==> config.mk <==
export PLATFORM = asap7
export DESIGN_NAME = multiplier
export DESIGN_NICKNAME = d
export VERILOG_FILES = /design/src/rtl/multiplier_pkg.sv /design/src/rtl/multiplier.sv
export SDC_FILE = /design/constraint.sdc
export NUM_CORES = 1
export LEC_CHECK = 0
export ABC_AREA = 0
export ABC_CLOCK_PERIOD_IN_PS = 1500
export BUFFER_PORTS_ARGS = -buffer_cell BUFx2_ASAP7_75t_R
export CORE_AREA = 1 1 10.8 10
export CORNER = WC
export DETAILED_ROUTE_END_ITERATION = 8
export DIE_AREA = 0 0 11.8 11
export GPL_TIMING_DRIVEN = 0
export HOLD_SLACK_MARGIN = 8.0
export MAX_ROUTING_LAYER = M5
export PLACE_DENSITY = 0.75
export REMOVE_ABC_BUFFERS = 1
export SLEW_MARGIN = 30
export SYNTH_ARGS = -nofsm -noshare
export SYNTH_HDL_FRONTEND = slang
export SYNTH_SLANG_ARGS = --single-unit
==> constraint.sdc <==
# times in ps, capacitances in fF
create_clock -name clk -period 1500 [get_ports clk]
set_input_delay 225 -clock clk [delete_from_list [all_inputs] [get_ports clk]]
set_output_delay 225 -clock clk [all_outputs]
set_load 5 [all_outputs]
==> src/rtl/multiplier_pkg.sv <==
`default_nettype none
// ============================================================================
//  Module      : multiplier_pkg
//  Description : Shared constants and types for the shift-add multiplier that
//                rebuilds a dividend as prod = qu * b + rem.
//                QW    - quotient (multiplicand-select) width
//                BW    - divisor / remainder width
//                PW    - product width (QW + BW)
//                CNT_W - iteration counter width
//  Revision    : 1.0 - initial release
// ============================================================================
package multiplier_pkg;

    localparam int QW    = 8;
    localparam int BW    = 4;
    localparam int PW    = QW + BW;

    // Iteration counter width for a given quotient width; never below 1 bit.
    function automatic int cnt_w(input int qw);
        return (qw > 1) ? $clog2(qw) : 1;
    endfunction

    localparam int CNT_W = cnt_w(QW);

    typedef enum logic [1:0] {
        IDLE = 2'd0,
        RUN  = 2'd1,
        DONE = 2'd2
    } state_e;

endpackage
`default_nettype wire

==> src/rtl/multiplier.sv <==
`default_nettype none
// ============================================================================
//  Module      : multiplier
//  Description : Iterative shift-add multiplier, one quotient bit per clock.
//                Computes prod = qu * b + rem with a start/ready handshake.
//  Ports       : clk        - clock, rising edge
//                rst        - asynchronous, active-low reset
//                start      - request, honoured in IDLE or DONE only
//                qu, b, rem - operands, captured on an accepted start
//                busy       - high while iterating
//                ready_out  - high in DONE, prod valid
//                prod       - result, held until the next accepted start
//  Revision    : 1.0 - initial release
// ============================================================================
module multiplier
    import multiplier_pkg::*;
#(
    parameter int QW = multiplier_pkg::QW,
    parameter int BW = multiplier_pkg::BW
) (
    input  logic               clk,
    input  logic               rst,
    input  logic               start,
    input  logic [QW-1:0]      qu,
    input  logic [BW-1:0]      b,
    input  logic [BW-1:0]      rem,
    output logic               busy,
    output logic               ready_out,
    output logic [QW+BW-1:0]   prod
);

    localparam int PW_L = QW + BW;
    localparam int CW   = cnt_w(QW);

    state_e            state_q;
    logic [QW-1:0]     q_sh_q;
    logic [PW_L-1:0]   b_sh_q;
    logic [PW_L-1:0]   acc_q;
    logic [CW-1:0]     count_q;
    logic [PW_L-1:0]   acc_d;

    // One partial product per cycle. The accumulator is seeded with rem, so
    // the final sum is qu*b + rem; the width always covers the maximum.
    assign acc_d = acc_q + (q_sh_q[0] ? b_sh_q : '0);

    always_ff @(posedge clk or negedge rst) begin
        if (!rst) begin
            state_q   <= IDLE;
            q_sh_q    <= '0;
            b_sh_q    <= '0;
            acc_q     <= '0;
            count_q   <= '0;
            busy      <= 1'b0;
            ready_out <= 1'b0;
            prod      <= '0;
        end else begin
            case (state_q)
                IDLE, DONE: begin
                    if (start) begin
                        q_sh_q    <= qu;
                        b_sh_q    <= {{(PW_L-BW){1'b0}}, b};
                        acc_q     <= {{(PW_L-BW){1'b0}}, rem};
                        count_q   <= '0;
                        ready_out <= 1'b0;
                        busy      <= 1'b1;
                        state_q   <= RUN;
                    end
                end
                RUN: begin
                    acc_q   <= acc_d;
                    q_sh_q  <= {1'b0, q_sh_q[QW-1:1]};
                    b_sh_q  <= {b_sh_q[PW_L-2:0], 1'b0};
                    count_q <= count_q + CW'(1);
                    // Last iteration: publish the freshly updated sum directly
                    // so the result appears on the same edge busy falls.
                    if (count_q == CW'(QW-1)) begin
                        prod      <= acc_d;
                        ready_out <= 1'b1;
                        busy      <= 1'b0;
                        state_q   <= DONE;
                    end
                end
                default: begin
                    state_q <= IDLE;
                    busy    <= 1'b0;
                end
            endcase
        end
    end

endmodule
`default_nettype wire

## Word-level counts from Yosys, hierarchy flattened

Cells that the tools add are included.

| storage, ports and cells | value |
|---|---|
| output and inout port bits | 14 |
| word-level logic and storage cells | 40 |
| input bits | 19 |
| register bits after elaboration | 51 |

| cells by class | value |
|---|---|
| equal/unequal tests | 5 |
| reductions and logical operators | 7 |
| muxes and demuxes | 18 |
| $add $sub $neg | 2 |

Operators with widths:

| cell | count |
|---|---|
| 12-bit case mux with 2 select lines | 2 |
| 12-bit two-way mux | 3 |
| 8-bit case mux with 2 select lines | 1 |
| 12-bit adder | 1 |
| 8-bit two-way mux | 1 |
| 3-bit case mux with 2 select lines | 1 |
| 2-bit AND reduction | 3 |
| 1-bit two-way mux | 4 |
| 2-bit two-way mux | 2 |
| 2-bit inequality test, second input constant | 2 |
| 1-bit case mux with 2 select lines | 2 |
| 2-bit case mux with 2 select lines | 1 |
| 3-bit by 1-bit adder with 3-bit output, second input constant | 1 |
| 3-bit equality test, second input constant | 1 |
| 3-bit two-way mux | 1 |
| 3-bit AND reduction | 1 |
| 2-bit by 1-bit equality test with 1-bit output, second input constant | 1 |
| 2-bit equality test, second input constant | 1 |
| 2-bit logical NOT | 1 |
| 2-bit nonzero test | 1 |
| 2-bit OR reduction | 1 |

## Logic depth before layout (Yosys ltp)

Gate-level depths: netlist of run 1.

| logic depth | value |
|---|---|
| word-level depth | 4 |
| gate-level depth with buffers | 11 |
| mapped depth without buffers | 8 |

## Worst setup path after synthesis of run 1

OpenSTA, ideal clock, no wires.

| timing | value |
|---|---|
| path type | register to register |
| start | register q_sh_q[0] |
| end | register prod[8] |
| library setup time | 34.3 ps |
| cell stages (with the launch flop) | 11 |
| setup slack | 904.2 ps |
| data required time | 1,465.7 ps |
| data arrival time | 561.4 ps |
| cells stage by stage | DFFASRHQNx1 > BUFx6f > BUFx3 > OR3x1 > FAx1 > OA211x2 > OR3x1 > AO221x1 > XNOR2x2 > NOR2x1 > AO21x2 |

| between the ends | value |
|---|---|
| longest elaborated chain between the ends | 2 |

RTL lines:

| element | RTL line | RTL |
|---|---|---|
| start: declaration | multiplier.sv:36 | `logic [QW-1:0] q_sh_q;` |
| start signal: assignment | multiplier.sv:60 | `q_sh_q <= qu;` |
| start signal: assignment | multiplier.sv:71 | `q_sh_q <= {1'b0, q_sh_q[QW-1:1]};` |
| 12-bit two-way mux | multiplier.sv:44 | `assign acc_d = acc_q + (q_sh_q[0] ? b_sh_q : '0);` |
| 12-bit adder | multiplier.sv:44 |  |
| end signal: assignment | multiplier.sv:55 | `prod <= '0;` |
| end signal: assignment | multiplier.sv:77 | `prod <= acc_d;` |
| end: declaration | multiplier.sv:29 | `output logic [QW+BW-1:0] prod` |

Every way passes these cells.
A chain may end at the register's enable or synchronous reset.

## Worst setup path in the final report of run 1

Same ends and word-level chain as after synthesis.

==> results of run 1 <==
-- layer usage --
layer,up-vias,GRT usage (%),wire length (um),share of wire [%]
M1,1191,-,-,-
M6,0,-,0,0
M2,1696,18.8,299,37
M7,-,-,0,0
M5,0,1.94,26,3.3
M4,30,1.81,70,8.8
M3,181,15.9,401,50
-- logic make-up (layout without fill, tap and decap cells) --
logic type / Yosys count / in the layout / synth area share, %
compound gates: 99 / 99 / 25.5
xor+xnor: 19 / 19 / 6.70
fa+ha+maj: 3 / 3 / 1.02
buf+inv: 64 / 88 / 8.14
flops: 50 / 50 / 41.5
other cells: 1 / 50 / 0.0958
simple gates: 85 / 85 / 17.0
-- stage by stage --
step	hold slack [ps]	cell area, um2
2_1_floorplan	79.1	45.8
3_3_place_gp	81.9	50.0
3_5_place_dp	81.9	51.3
4_1_cts	76.7	52.2
5_1_grt	81.3	52.2
6_report	72.0	52.2
-- path summary, 6_finish.rpt --
path,startpoint,endpoint
setup / recovery,q_sh_q[0],prod[8]
setup reg to reg,q_sh_q[0],prod[8]
max in group asynchronous,rst,b_sh_q[9]
hold / removal,q_sh_q[7],q_sh_q[6]
hold reg to reg,q_sh_q[7],q_sh_q[6]
min in group asynchronous,rst,q_sh_q[4]
-- critical path: stages (launching register included) --
cell and delay, ps:
DFFASRHQNx1 144, BUFx3 58, OR2x2 42, FAx1 63
OA211x2 62, OR3x1 44, AO221x1 57, XNOR2x2 60
NOR2x1 16, AO21x2 27
-- flip-flops by register name, summed over array words and instances (netlist names) --
register and flops:
acc_q 12, ready_out 1, state_q 2, prod 12, q_sh_q 8, b_sh_q 12, count_q 3
-- cell usage after synthesis, drive strengths merged, types with 2 or more instances --
library cell,count,share of area (%)
DFFASRHQN,50,42
INV,38,3.7
AO21,28,5.4
BUF,26,4.5
NAND2,18,3.4
NOR2,18,3.4
XNOR2,16,5.7
AO32,13,3.3
AOI21,13,3.3
OAI22,13,4.2
AND2,12,2.3
OA211,10,2.6
OR3,9,1.7
AND3,8,1.5
OA21,8,1.8
OR2,8,1.5
AND4,7,1.6
OAI21,4,1.0
AO221,3,0.96
XOR2,3,1.1
AND5,2,0.51
AO211,2,1.0
AO31,2,1.0
MAJ,2,0.57
NOR3,2,0.70
-- power breakdown --
group | switching, W | leakage [nW] | total [W] | internal [W]
Combinational | 0.0000598 | 353 | 0.000117 | 0.0000570
Sequential | 0.0000164 | 114 | 0.0000667 | 0.0000502
Clock | 0.0000110 | 9.44 | 0.0000148 | 0.00000381
Total | 0.0000872 | 476 | 0.000199 | 0.000111
-- cells in the final DEF (no fill, tap or decap), types with 15 or more instances in the layout --
cell type / instances
DFFASRHQNx1: 50
TIEHIx1: 50
INVx1: 37
BUFx2: 36
AO21x1: 26
NOR2x1: 18
NAND2x1: 18
XNOR2x2: 15
-- area by class of cell --
| type | instances | area (um2) |
|---|---|---|
| inverter | 38 | 1.68 |
| fill | 470 | 34.9 |
| clock buffer | 5 | 0.365 |
| sequential | 50 | 19.0 |
| tie | 50 | 2.19 |
| timing repair buffer | 42 | 3.63 |
| tap | 66 | 1.92 |
| clock inverter | 3 | 0.496 |
| multi-input combinational | 206 | 23.0 |
==> PnR_summary.wiki, run 1 <==
{| class="wikitable"
! Metric !! Value
|-
| Outcome || finished clean
|-
| Worst skew pair latency || around 90 ps
|-
| Tightest slew margin relative to the limit || between 40% and 50%
|-
| Async SR Flop Fraction || 100%
|-
| Maximum vdd ir drop || ~1200 uV
|-
| # Post-CTS Setup Buffers || 0
|-
| Total Routing Usage GR || ~10%
|-
| Min cycle time layout || approximately 600 ps
|-
| Setup repair after global routing missed its margin || false
|-
| H-tree lvl count || 2
|-
| Routability congestion estimate || slightly below 0.6
|-
| Share of the core filled with cells in the final layout || 59.9%
|-
| Top-level I/O count || 33
|-
| Via count || 3,098
|-
| Start-to-end type of the worst setup path || register to register
|-
| CP arrival || approximately 670 ps
|-
| Prevailing post-synth register cell || DFFASRHQNx1
|-
| Reg2reg path depth || 9
|-
| DR iter-0 viols || just under 90
|-
| Synthesized instance count || between 300 and 400
|-
| Starting Density || 52.4%
|-
| Count of placed standard cells including taps || roughly 450
|-
| Final Max Tran Viols || 0
|-
| Final total negative setup slack || 0 ps
|-
| Total power per unit cell area || about 3800 nW/um2
|-
| Final hold vios || 0
|-
| Warnings, synthesis || 1
|-
| Detail-routed net length per standard cell || 1.73 um
|-
| Cts repair resizes || 0
|-
| Overall power after layout || around 0.00020 W
|-
| Post-route DRC || 0
|-
| ANT cells || 0
|-
| Die footprint || approximately 130 um2
|-
| Type of destination of the critical path || register
|-
| Number of cells on the worst hold path || 1
|-
| Post-DRT Antenna Nets || 0
|-
| HPWL after detailed placement || between 600 and 700 um
|-
| Die extent in x || roughly 12 um
|-
| Worst-Margin Slew || between 150 and 200 ps
|-
| CTS tree || done
|-
| Post-CTS Hold Fix Bufs || 0
|-
| Timing-limited maximum frequency || ~1700 MHz
|-
| Startpoint kind of the worst setup timing path || register
|-
| Sequential element share of the synthesized area || between 40 and 50%
|-
| Total length of routed wires || 798 um
|-
| Vertical die dimension || ~11 um
|-
| First-pass GRT wire length || about 1.4 mm
|-
| Average cell area after synthesis || 0.142 um2
|-
| GRT overflow || 0
|-
| Vias in the first global route || approximately 3,000
|-
| Buffer depth of the longest clock path || 2
|-
| Clock root buffer master || BUFx2
|-
| Pin count of the biggest net entering global routing || 27
|-
| First drt pass iteration count || 4
|-
| Final Cycle Share || approximately 40%
|-
| Clock-pin slew reported for the worst setup and hold paths after clock tree synthesis || about 77 ps
|-
| Max FO, Critical Path || 7
|-
| Min-delay worst type || register to register
|-
| Sink count of the clock tree || 50
|-
| Fraction of layout instances using a drive strength above 1 || between 20% and 30%
|-
| Number of buffers created by CTS || 5
|-
| Leakage component of the power || around 480 nW
|-
| Nets || 413
|-
| Setup slack after layout || 899 ps
|-
| Setup slack on the worst flop-to-flop path || between 800 and 900 ps
|-
| Count of final setup violators || 0
|-
| FP Rows || 33
|-
| Area growth syn-to-layout || 14.3%
|-
| Number of flip-flops and latches in the synthesized netlist || 50
|-
| Clock tree skew after final layout || 10.8 ps
|-
| Per-cell via count in the routed design || ~6.7
|-
| CP required || around 1600 ps
|-
| Synth cell types || 36
|-
| Worst Setup Slack post-DPL || approximately 920 ps
|-
| Non-filler cells, final || 460
|-
| Max Cap Violations || 0
|-
| # port buffers || 32
|-
| Cell area after synthesis || between 40 and 50 um2
|-
| Core region area || 87.1 um2
|}
No activity file was read; power rests on OpenSTA's default activity.
==> run 2, diff against run 1 <==
--- a/config.mk
+++ b/config.mk
@@ -6,16 +6,16 @@
 export NUM_CORES = 1
 export LEC_CHECK = 0
 export ABC_AREA = 0
-export ABC_CLOCK_PERIOD_IN_PS = 1500
+export ABC_CLOCK_PERIOD_IN_PS = 520
 export BUFFER_PORTS_ARGS = -buffer_cell BUFx2_ASAP7_75t_R
-export CORE_AREA = 1 1 10.8 10
+export CORE_AREA = 1 1 10.8 10.1
 export CORNER = WC
 export DETAILED_ROUTE_END_ITERATION = 8
-export DIE_AREA = 0 0 11.8 11
+export DIE_AREA = 0 0 11.8 11.1
 export GPL_TIMING_DRIVEN = 0
 export HOLD_SLACK_MARGIN = 8.0
 export MAX_ROUTING_LAYER = M5
-export PLACE_DENSITY = 0.75
+export PLACE_DENSITY = 0.77
 export REMOVE_ABC_BUFFERS = 1
 export SLEW_MARGIN = 30
 export SYNTH_ARGS = -nofsm -noshare
==> constraint.sdc (replaced) <==
# times in ps, capacitances in fF
create_clock -name clk -period 520 [get_ports clk]
set_input_delay 78 -clock clk [delete_from_list [all_inputs] [get_ports clk]]
set_output_delay 78 -clock clk [all_outputs]
set_load 5 [all_outputs]
==> PnR_summary.wiki, run 2 (synthesis results as in run 1) <==
{| class="wikitable"
! Metric !! Value
|-
| Top-level I/O count || 33 (unchanged)
|-
| Die extent in x || 11.8 um (unchanged)
|-
| Detail-routed net length per standard cell || 1.76 um (+1.3%)
|-
| Core region area || 87.1 um2 (unchanged)
|-
| Worst skew pair latency || 88 ps (-2 ps)
|-
| Count of final setup violators || 7 (+7)
|-
| Worst-Margin Slew || 163 ps (+1.28 ps)
|-
| Number of buffers created by CTS || 5 (unchanged)
|-
| R2r startpoint || q_sh_q[0]
|-
| Per-cell via count in the routed design || 6.85 (+1.8%)
|-
| Total Routing Usage GR || 10.3% (about the same)
|-
| Max Cap Violations || 0 (unchanged)
|-
| H-tree lvl count || 2 (unchanged)
|-
| Setup slack after layout || -23.5 ps (-922 ps)
|-
| Final instance area || 53.2 um2 (+2.0%)
|-
| Leading cell types in the layout, fill and taps excluded || 50 x DFFASRHQNx1, 50 x TIEHIx1, 49 x BUFx2
|-
| Final Max Tran Viols || 0 (unchanged)
|-
| Top delay family on crit path || compound AO/OA/AOI/OAI gates
|-
| Buffer depth of the longest clock path || 2 (unchanged)
|-
| Start-to-end type of the worst setup path || register to register
|-
| Setup slack on the worst flop-to-flop path || -24 ps (-922 ps)
|-
| Final hold vios || 0 (unchanged)
|-
| Cell area reported after detailed placement || 51.4 um2 (+0.11%)
|-
| Clock tree skew after final layout || 11.8 ps (+0.988 ps)
|-
| Slowest cell delay on critical path || 109 ps (-35 ps)
|-
| CP required || 581 ps (-983 ps)
|-
| Die footprint || 131 um2 (+0.91%)
|-
| Timing-limited maximum frequency || 1840 MHz (+11%)
|-
| Area growth syn-to-layout || 16.5%
|-
| Max stage delay cell, worst path || DFFASRHQNx1
|-
| First drt pass iteration count || 4 (unchanged)
|-
| Setup repair after global routing missed its margin || true
|-
| Routability congestion estimate || 0.569 (-1.9%)
|-
| Maximum vdd ir drop || 2890 uV (+140%)
|-
| Total length of routed wires || 833 um (+4.4%)
|-
| Worst-path cell chain || BUFx6f -> OR3x1 -> FAx1 -> OA211x2 -> OR3x1 -> AO221x1 -> XNOR2x2 -> NOR2x1 -> AO21x2
|-
| GRT overflow || 0 (unchanged)
|-
| Final Cycle Share || 105% (+64 points)
|-
| DR iter-0 viols || 81 (-9.0%)
|-
| Post-route DRC || 0 (unchanged)
|-
| Startpoint kind of the worst setup timing path || register
|-
| Violations in the final reports || negative setup slack
|-
| Pin count of the biggest net entering global routing || 27 (unchanged)
|-
| Filler cell count || 465 (-1.1%)
|-
| Starting Density || 52.4% (unchanged)
|-
| Fraction of layout instances using a drive strength above 1 || 32.4% (+2.9 points)
|-
| # port buffers || 32 (unchanged)
|-
| FP Rows || 33 (unchanged)
|-
| Tightest slew margin relative to the limit || 49.1% (-0.40 points)
|-
| Leakage component of the power || 500 nW (+5.0%)
|-
| Max FO, Critical Path || 6 (-1)
|-
| Sink count of the clock tree || 50 (unchanged)
|-
| Min-delay worst type || input port to register
|-
| Total power per unit cell area || 10,900 nW/um2 (+190%)
|-
| Type of destination of the critical path || register
|-
| HPWL after detailed placement || 600 um (-0.43%)
|-
| Vias in the first global route || 2,995 (+2.3%)
|-
| Nets || 428 (+3.6%)
|-
| Non-filler cells, final || 474 (+3.0%)
|-
| ANT cells || 0 (unchanged)
|-
| Outcome || complete, but fails checks
|-
| Launch point of the worst path || q_sh_q[0]
|-
| CP arrival || 605 ps (-61 ps)
|-
| Largest registers || acc_q: 12 flops, b_sh_q: 12 flops, prod: 12 flops
|-
| Min cycle time layout || 544 ps (-57.9 ps)
|-
| Count of placed standard cells including taps || 452 (unchanged)
|-
| Clock root buffer master || BUFx2
|-
| Cell mode on critical path || OR3x1
|-
| First-pass GRT wire length || 1.36 mm (+0.22%)
|-
| Clock-pin slew reported for the worst setup and hold paths after clock tree synthesis || 75 ps (-2 ps)
|-
| Via count || 3,249 (+4.9%)
|-
| Crit path buffers/inverters || 1 (unchanged)
|-
| Startpoint of the lowest-slack hold path || rem[3]
|-
| Vertical die dimension || 11.1 um (+0.91%)
|-
| Post-DRT Antenna Nets || 0 (unchanged)
|-
| CTS tree || done
|}
run 2: cell type report:
type	instances	area (um2)	area share, %
Clock inverter	2	0.175	0.329
Inverter	38	1.68	3.15
Sequential cell	50	19.0	35.6
Tie cell	50	2.19	4.11
Multi-Input combinational cell	206	23.0	43.3
Clock buffer	5	0.365	0.685
Tap cell	66	1.92	3.62
Timing Repair Buffer	57	4.90	9.21
run 2: per-stage QoR:
stage / TNS [ps] / util (%) / hold slack [ps] / total power, W / setup slack (ps)
after global placement: -2658 / 57.4 / 81.9 / 0.000518 / -213
final: -104 / 61.1 / 31.9 / 0.000582 / -23.5
after detailed placement: -169 / 59.0 / 82.9 / 0.000534 / -44.1
after floorplan: -934 / - / 49.8 / 0.000472 / -112
after global routing: -222 / 61.1 / 23.4 / 0.000605 / -40.9
after CTS: -140 / 60.2 / 10.9 / 0.000576 / -27.0
run 2: worst min-delay path, cell delays in order:
cell	delay, ps
BUFx2	23
AO32x1	28
AO21x1	27
run 2: where the power goes:
| part | total [W] | leakage (nW) | switching [W] | internal [W] |
|---|---|---|---|---|
| Combinational | 0.000352 | 379 | 0.000178 | 0.000174 |
| Sequential | 0.000191 | 114 | 0.0000465 | 0.000145 |
| Clock | 0.0000384 | 7.54 | 0.0000287 | 0.00000964 |
run 2: timing repair:
| action | CTS | global route |
|---|---|---|
| pin swaps | 7 | 4 |
| hold buffers | 2 | 5 |
| cloned | 0 | 0 |
| gates resized for setup | 1 | 3 |
| endpoints found under the setup margin | 8 | 15 |
| setup buffers | 5 | 3 |
| hold endpoints to repair | 14 | 5 |
run 2: worst paths after layout:
kind | to | cells after the start
max in group asynchronous | b_sh_q[1] | 5
setup / recovery | prod[8] | 9
setup reg to reg | prod[8] | 9
hold reg to reg | q_sh_q[6] | 1
hold / removal | acc_q[3] | 3
min in group asynchronous | q_sh_q[3] | 4
run 2: per-layer routing:
metal	vias to the layer above	wire length, um	GRT usage [%]
M1	1221	-	-
M2	1814	319	18.4
M3	184	416	16.2
M4	30	66	1.80
M5	0	30	1.97
M6	0	0	-
M7	-	0	-
==> run 3, diff against run 2 <==
--- a/config.mk
+++ b/config.mk
@@ -8,10 +8,10 @@
 export ABC_AREA = 0
 export ABC_CLOCK_PERIOD_IN_PS = 520
 export BUFFER_PORTS_ARGS = -buffer_cell BUFx2_ASAP7_75t_R
-export CORE_AREA = 1 1 10.8 10.1
+export CORE_AREA = 1.2 1.2 11 10.3
 export CORNER = WC
 export DETAILED_ROUTE_END_ITERATION = 8
-export DIE_AREA = 0 0 11.8 11.1
+export DIE_AREA = 0 0 12.2 11.5
 export GPL_TIMING_DRIVEN = 0
 export HOLD_SLACK_MARGIN = 8.0
 export MAX_ROUTING_LAYER = M5
==> PnR_summary.wiki, run 3 (synthesis results as in run 1) <==
{| class="wikitable"
! Metric !! Value
|-
| Cell mode on critical path || OR3x1
|-
| Area growth syn-to-layout || 16.5% (about the same)
|-
| Routed length on M2 || 303 um (-5.0%)
|-
| Outcome || complete, but fails checks
|-
| Per-cell via count in the routed design || 6.98 (+1.8%)
|-
| Cell internal power dissipation || 0.000328 W (about the same)
|-
| Min-delay worst type || input port to async pin
|-
| Top-level I/O count || 33 (unchanged)
|-
| Switching power || 0.000255 W (+0.63%)
|-
| Fraction of layout instances using a drive strength above 1 || 31.5% (-0.83 points)
|-
| Total length of routed M3 wires || 461 um (+11%)
|-
| Leakage component of the power || 494 nW (-1.3%)
|-
| Largest registers || acc_q: 12 flops, b_sh_q: 12 flops, prod: 12 flops
|-
| Timing-limited maximum frequency || 1800 MHz (-2.3%)
|-
| Via count || 3,293 (+1.4%)
|-
| Max FO, Critical Path || 6 (unchanged)
|-
| Post-DRT Antenna Nets || 0 (unchanged)
|-
| Tightest slew margin relative to the limit || 47.6% (-1.6 points)
|-
| CTS tree || done
|-
| Core region area || 86.6 um2 (-0.55%)
|-
| Worst skew pair latency || 90 ps (+2 ps)
|-
| FP Rows || 33 (unchanged)
|-
| Worst-path cell chain || OR3x1 -> FAx1 -> OA211x2 -> OR3x1 -> BUFx2 -> AOI21x1 -> OA22x2 -> XNOR2x1 -> AO32x1
|-
| CP required || 592 ps (+11 ps)
|-
| Nets || 425 (-0.70%)
|-
| Clock Power Share || 7.7% (+1.1 points)
|-
| Number of buffers created by CTS || 5 (unchanged)
|-
| Routability congestion estimate || 0.585 (+2.7%)
|-
| # port buffers || 32 (unchanged)
|-
| Post-route DRC || 0 (unchanged)
|-
| Max Cap Violations || 0 (unchanged)
|-
| DR iter-0 viols || 69 (-15%)
|-
| Slowest cell delay on critical path || 140 ps (+30 ps)
|-
| Seq pwr share || 32.9% (about the same)
|-
| Crit path buffers/inverters || 1 (unchanged)
|-
| Total length of routed wires || 860 um (+3.2%)
|-
| Switching Share || 43.7% (+0.14 points)
|-
| Count of final setup violators || 13 (+6)
|-
| Min cycle time layout || 556 ps (+12.7 ps)
|-
| Final Max Tran Viols || 0 (unchanged)
|-
| Start-to-end type of the worst setup path || register to register
|-
| Die extent in x || 12.2 um (+3.4%)
|-
| Final total negative setup slack || -214 ps (-110 ps)
|-
| Detail Route M4 WL || 66 um (unchanged)
|-
| Sequential standard cell area || 19.0 um2 (unchanged)
|-
| Setup slack after layout || -36.2 ps (-12.7 ps)
|-
| Filler cell count || 456 (-1.9%)
|-
| Maximum vdd ir drop || 3000 uV (+3.8%)
|-
| Startpoint kind of the worst setup timing path || register
|-
| Final Cycle Share || 107% (+2.4 points)
|-
| HPWL after detailed placement || 612 um (+1.9%)
|-
| Combinational Power Share || 59.4% (-1.1 points)
|-
| Total Routing Usage GR || 9.68% (-0.57 points)
|-
| Pin count of the biggest net entering global routing || 27 (unchanged)
|-
| Worst Setup Slack post-DPL || -42.9 ps (+1.21 ps)
|-
| Starting Density || 52.7% (+0.29 points)
|-
| Violations in the final reports || negative setup slack
|-
| CP arrival || 628 ps (+24 ps)
|-
| Clock tree skew after final layout || 12.7 ps (+0.869 ps)
|-
| GRT overflow || 0 (unchanged)
|-
| Buffer depth of the longest clock path || 2 (unchanged)
|-
| First drt pass iteration count || 4 (unchanged)
|-
| Share of the core filled with cells in the final layout || 61.4% (+0.32 points)
|-
| Vertical die dimension || 11.5 um (+3.6%)
|-
| Top delay family on crit path || compound AO/OA/AOI/OAI gates
|-
| Worst-Margin Slew || 168 ps (+4.99 ps)
|-
| Final hold vios || 0 (unchanged)
|-
| ANT cells || 0 (unchanged)
|-
| Clock-pin slew reported for the worst setup and hold paths after clock tree synthesis || 79 ps (+4 ps)
|-
| Max stage delay cell, worst path || DFFASRHQNx1
|-
| Count of placed standard cells including taps || 452 (unchanged)
|-
| Leading cell types in the layout, fill and taps excluded || 50 x DFFASRHQNx1, 50 x TIEHIx1, 48 x BUFx2
|-
| Detail-routed net length per standard cell || 1.82 um (+3.7%)
|-
| Die footprint || 140 um2 (+7.1%)
|-
| Cts repair resizes || 0 (-1)
|-
| Vias in the first global route || 2,996 (+0.033%)
|-
| First-pass GRT wire length || 1.39 mm (+2.3%)
|-
| Type of destination of the critical path || register
|-
| Area of the multi-input gates || 23.0 um2 (-0.32%)
|-
| Setup repair after global routing missed its margin || true
|-
| Clock root buffer master || BUFx2
|-
| H-tree lvl count || 2 (unchanged)
|-
| Non-filler cells, final || 472 (-0.42%)
|-
| Sink count of the clock tree || 50 (unchanged)
|-
| Overall power after layout || 0.000584 W (+0.32%)
|-
| Total power per unit cell area || 11,000 nW/um2 (+0.34%)
|}
[run 3: cell types whose count changed in the layout (fill, tap and decap cells not counted), sizes merged]
cell     delta
BUF         -2
CKINVDC     +1
INV         -1
[run 3: final timing paths]
check / from / end / slack (ps) / cells after the start
setup / recovery: q_sh_q[0] / acc_q[10] / -36 / 9
hold / removal: rst / b_sh_q[11] / 19 / 3
setup reg to reg: q_sh_q[0] / acc_q[10] / -36 / 9
hold reg to reg: q_sh_q[6] / q_sh_q[5] / 67 / 1
max in group asynchronous: rst / prod[6] / 447 / 3
min in group clk: b[2] / b_sh_q[2] / 29 / 3
[run 3: routing by layer]
| layer | up-vias | share of wire (%) | global-route usage (%) |
|---|---|---|---|
| M7 | - | 0 | - |
| M6 | 0 | 0 | - |
| M5 | 0 | 3.4 | 2.11 |
| M4 | 36 | 7.7 | 1.67 |
| M3 | 212 | 54 | 16.2 |
| M2 | 1830 | 35 | 16.1 |
| M1 | 1215 | - | - |
[run 3: through the flow]
step | hold WS, ps | cell area [um2]
global placement | 81.1 | 50.0
CTS | 8.66 | 52.9
global route | 12.0 | 53.2
finish | 19.1 | 53.2
floorplan | 49.8 | 45.8
detailed placement | 83.0 | 51.4
[run 3: layout make-up]
cell class	count	area share [%]
Multi-Input combinational cell	206	43.2
Tie cell	50	4.11
Sequential cell	50	35.6
Inverter	38	3.15
Timing Repair Buffer	54	8.58
Clock buffer	6	1.01
Tap cell	66	3.62
Clock inverter	2	0.740
[run 3: repair_timing]
item	CTS	global route
hold buffers	3	3
endpoints found under the hold margin	10	3
setup buffers	5	1
setup endpoints to repair	10	15
pin swaps	7	5
[run 3: power groups by stage]
stage / Sequential, W / Combinational (W) / Clock (W)
after floorplan: 0.000193 / 0.000279 / 0
after global placement: 0.000199 / 0.000319 / 0
after detailed placement: 0.000195 / 0.000339 / 0
after global routing: 0.000195 / 0.000363 / 0.0000481
after CTS: 0.000192 / 0.000346 / 0.0000456
final: 0.000192 / 0.000347 / 0.0000449
[run 3: worst reg2reg max path: stages (launching register included)]
cell and delay, ps:
DFFASRHQNx1 140, OR3x1 72, FAx1 64, OA211x2 59
OR3x1 37, BUFx2 38, AOI21x1 15, OA22x2 45
XNOR2x1 26, AO32x1 43
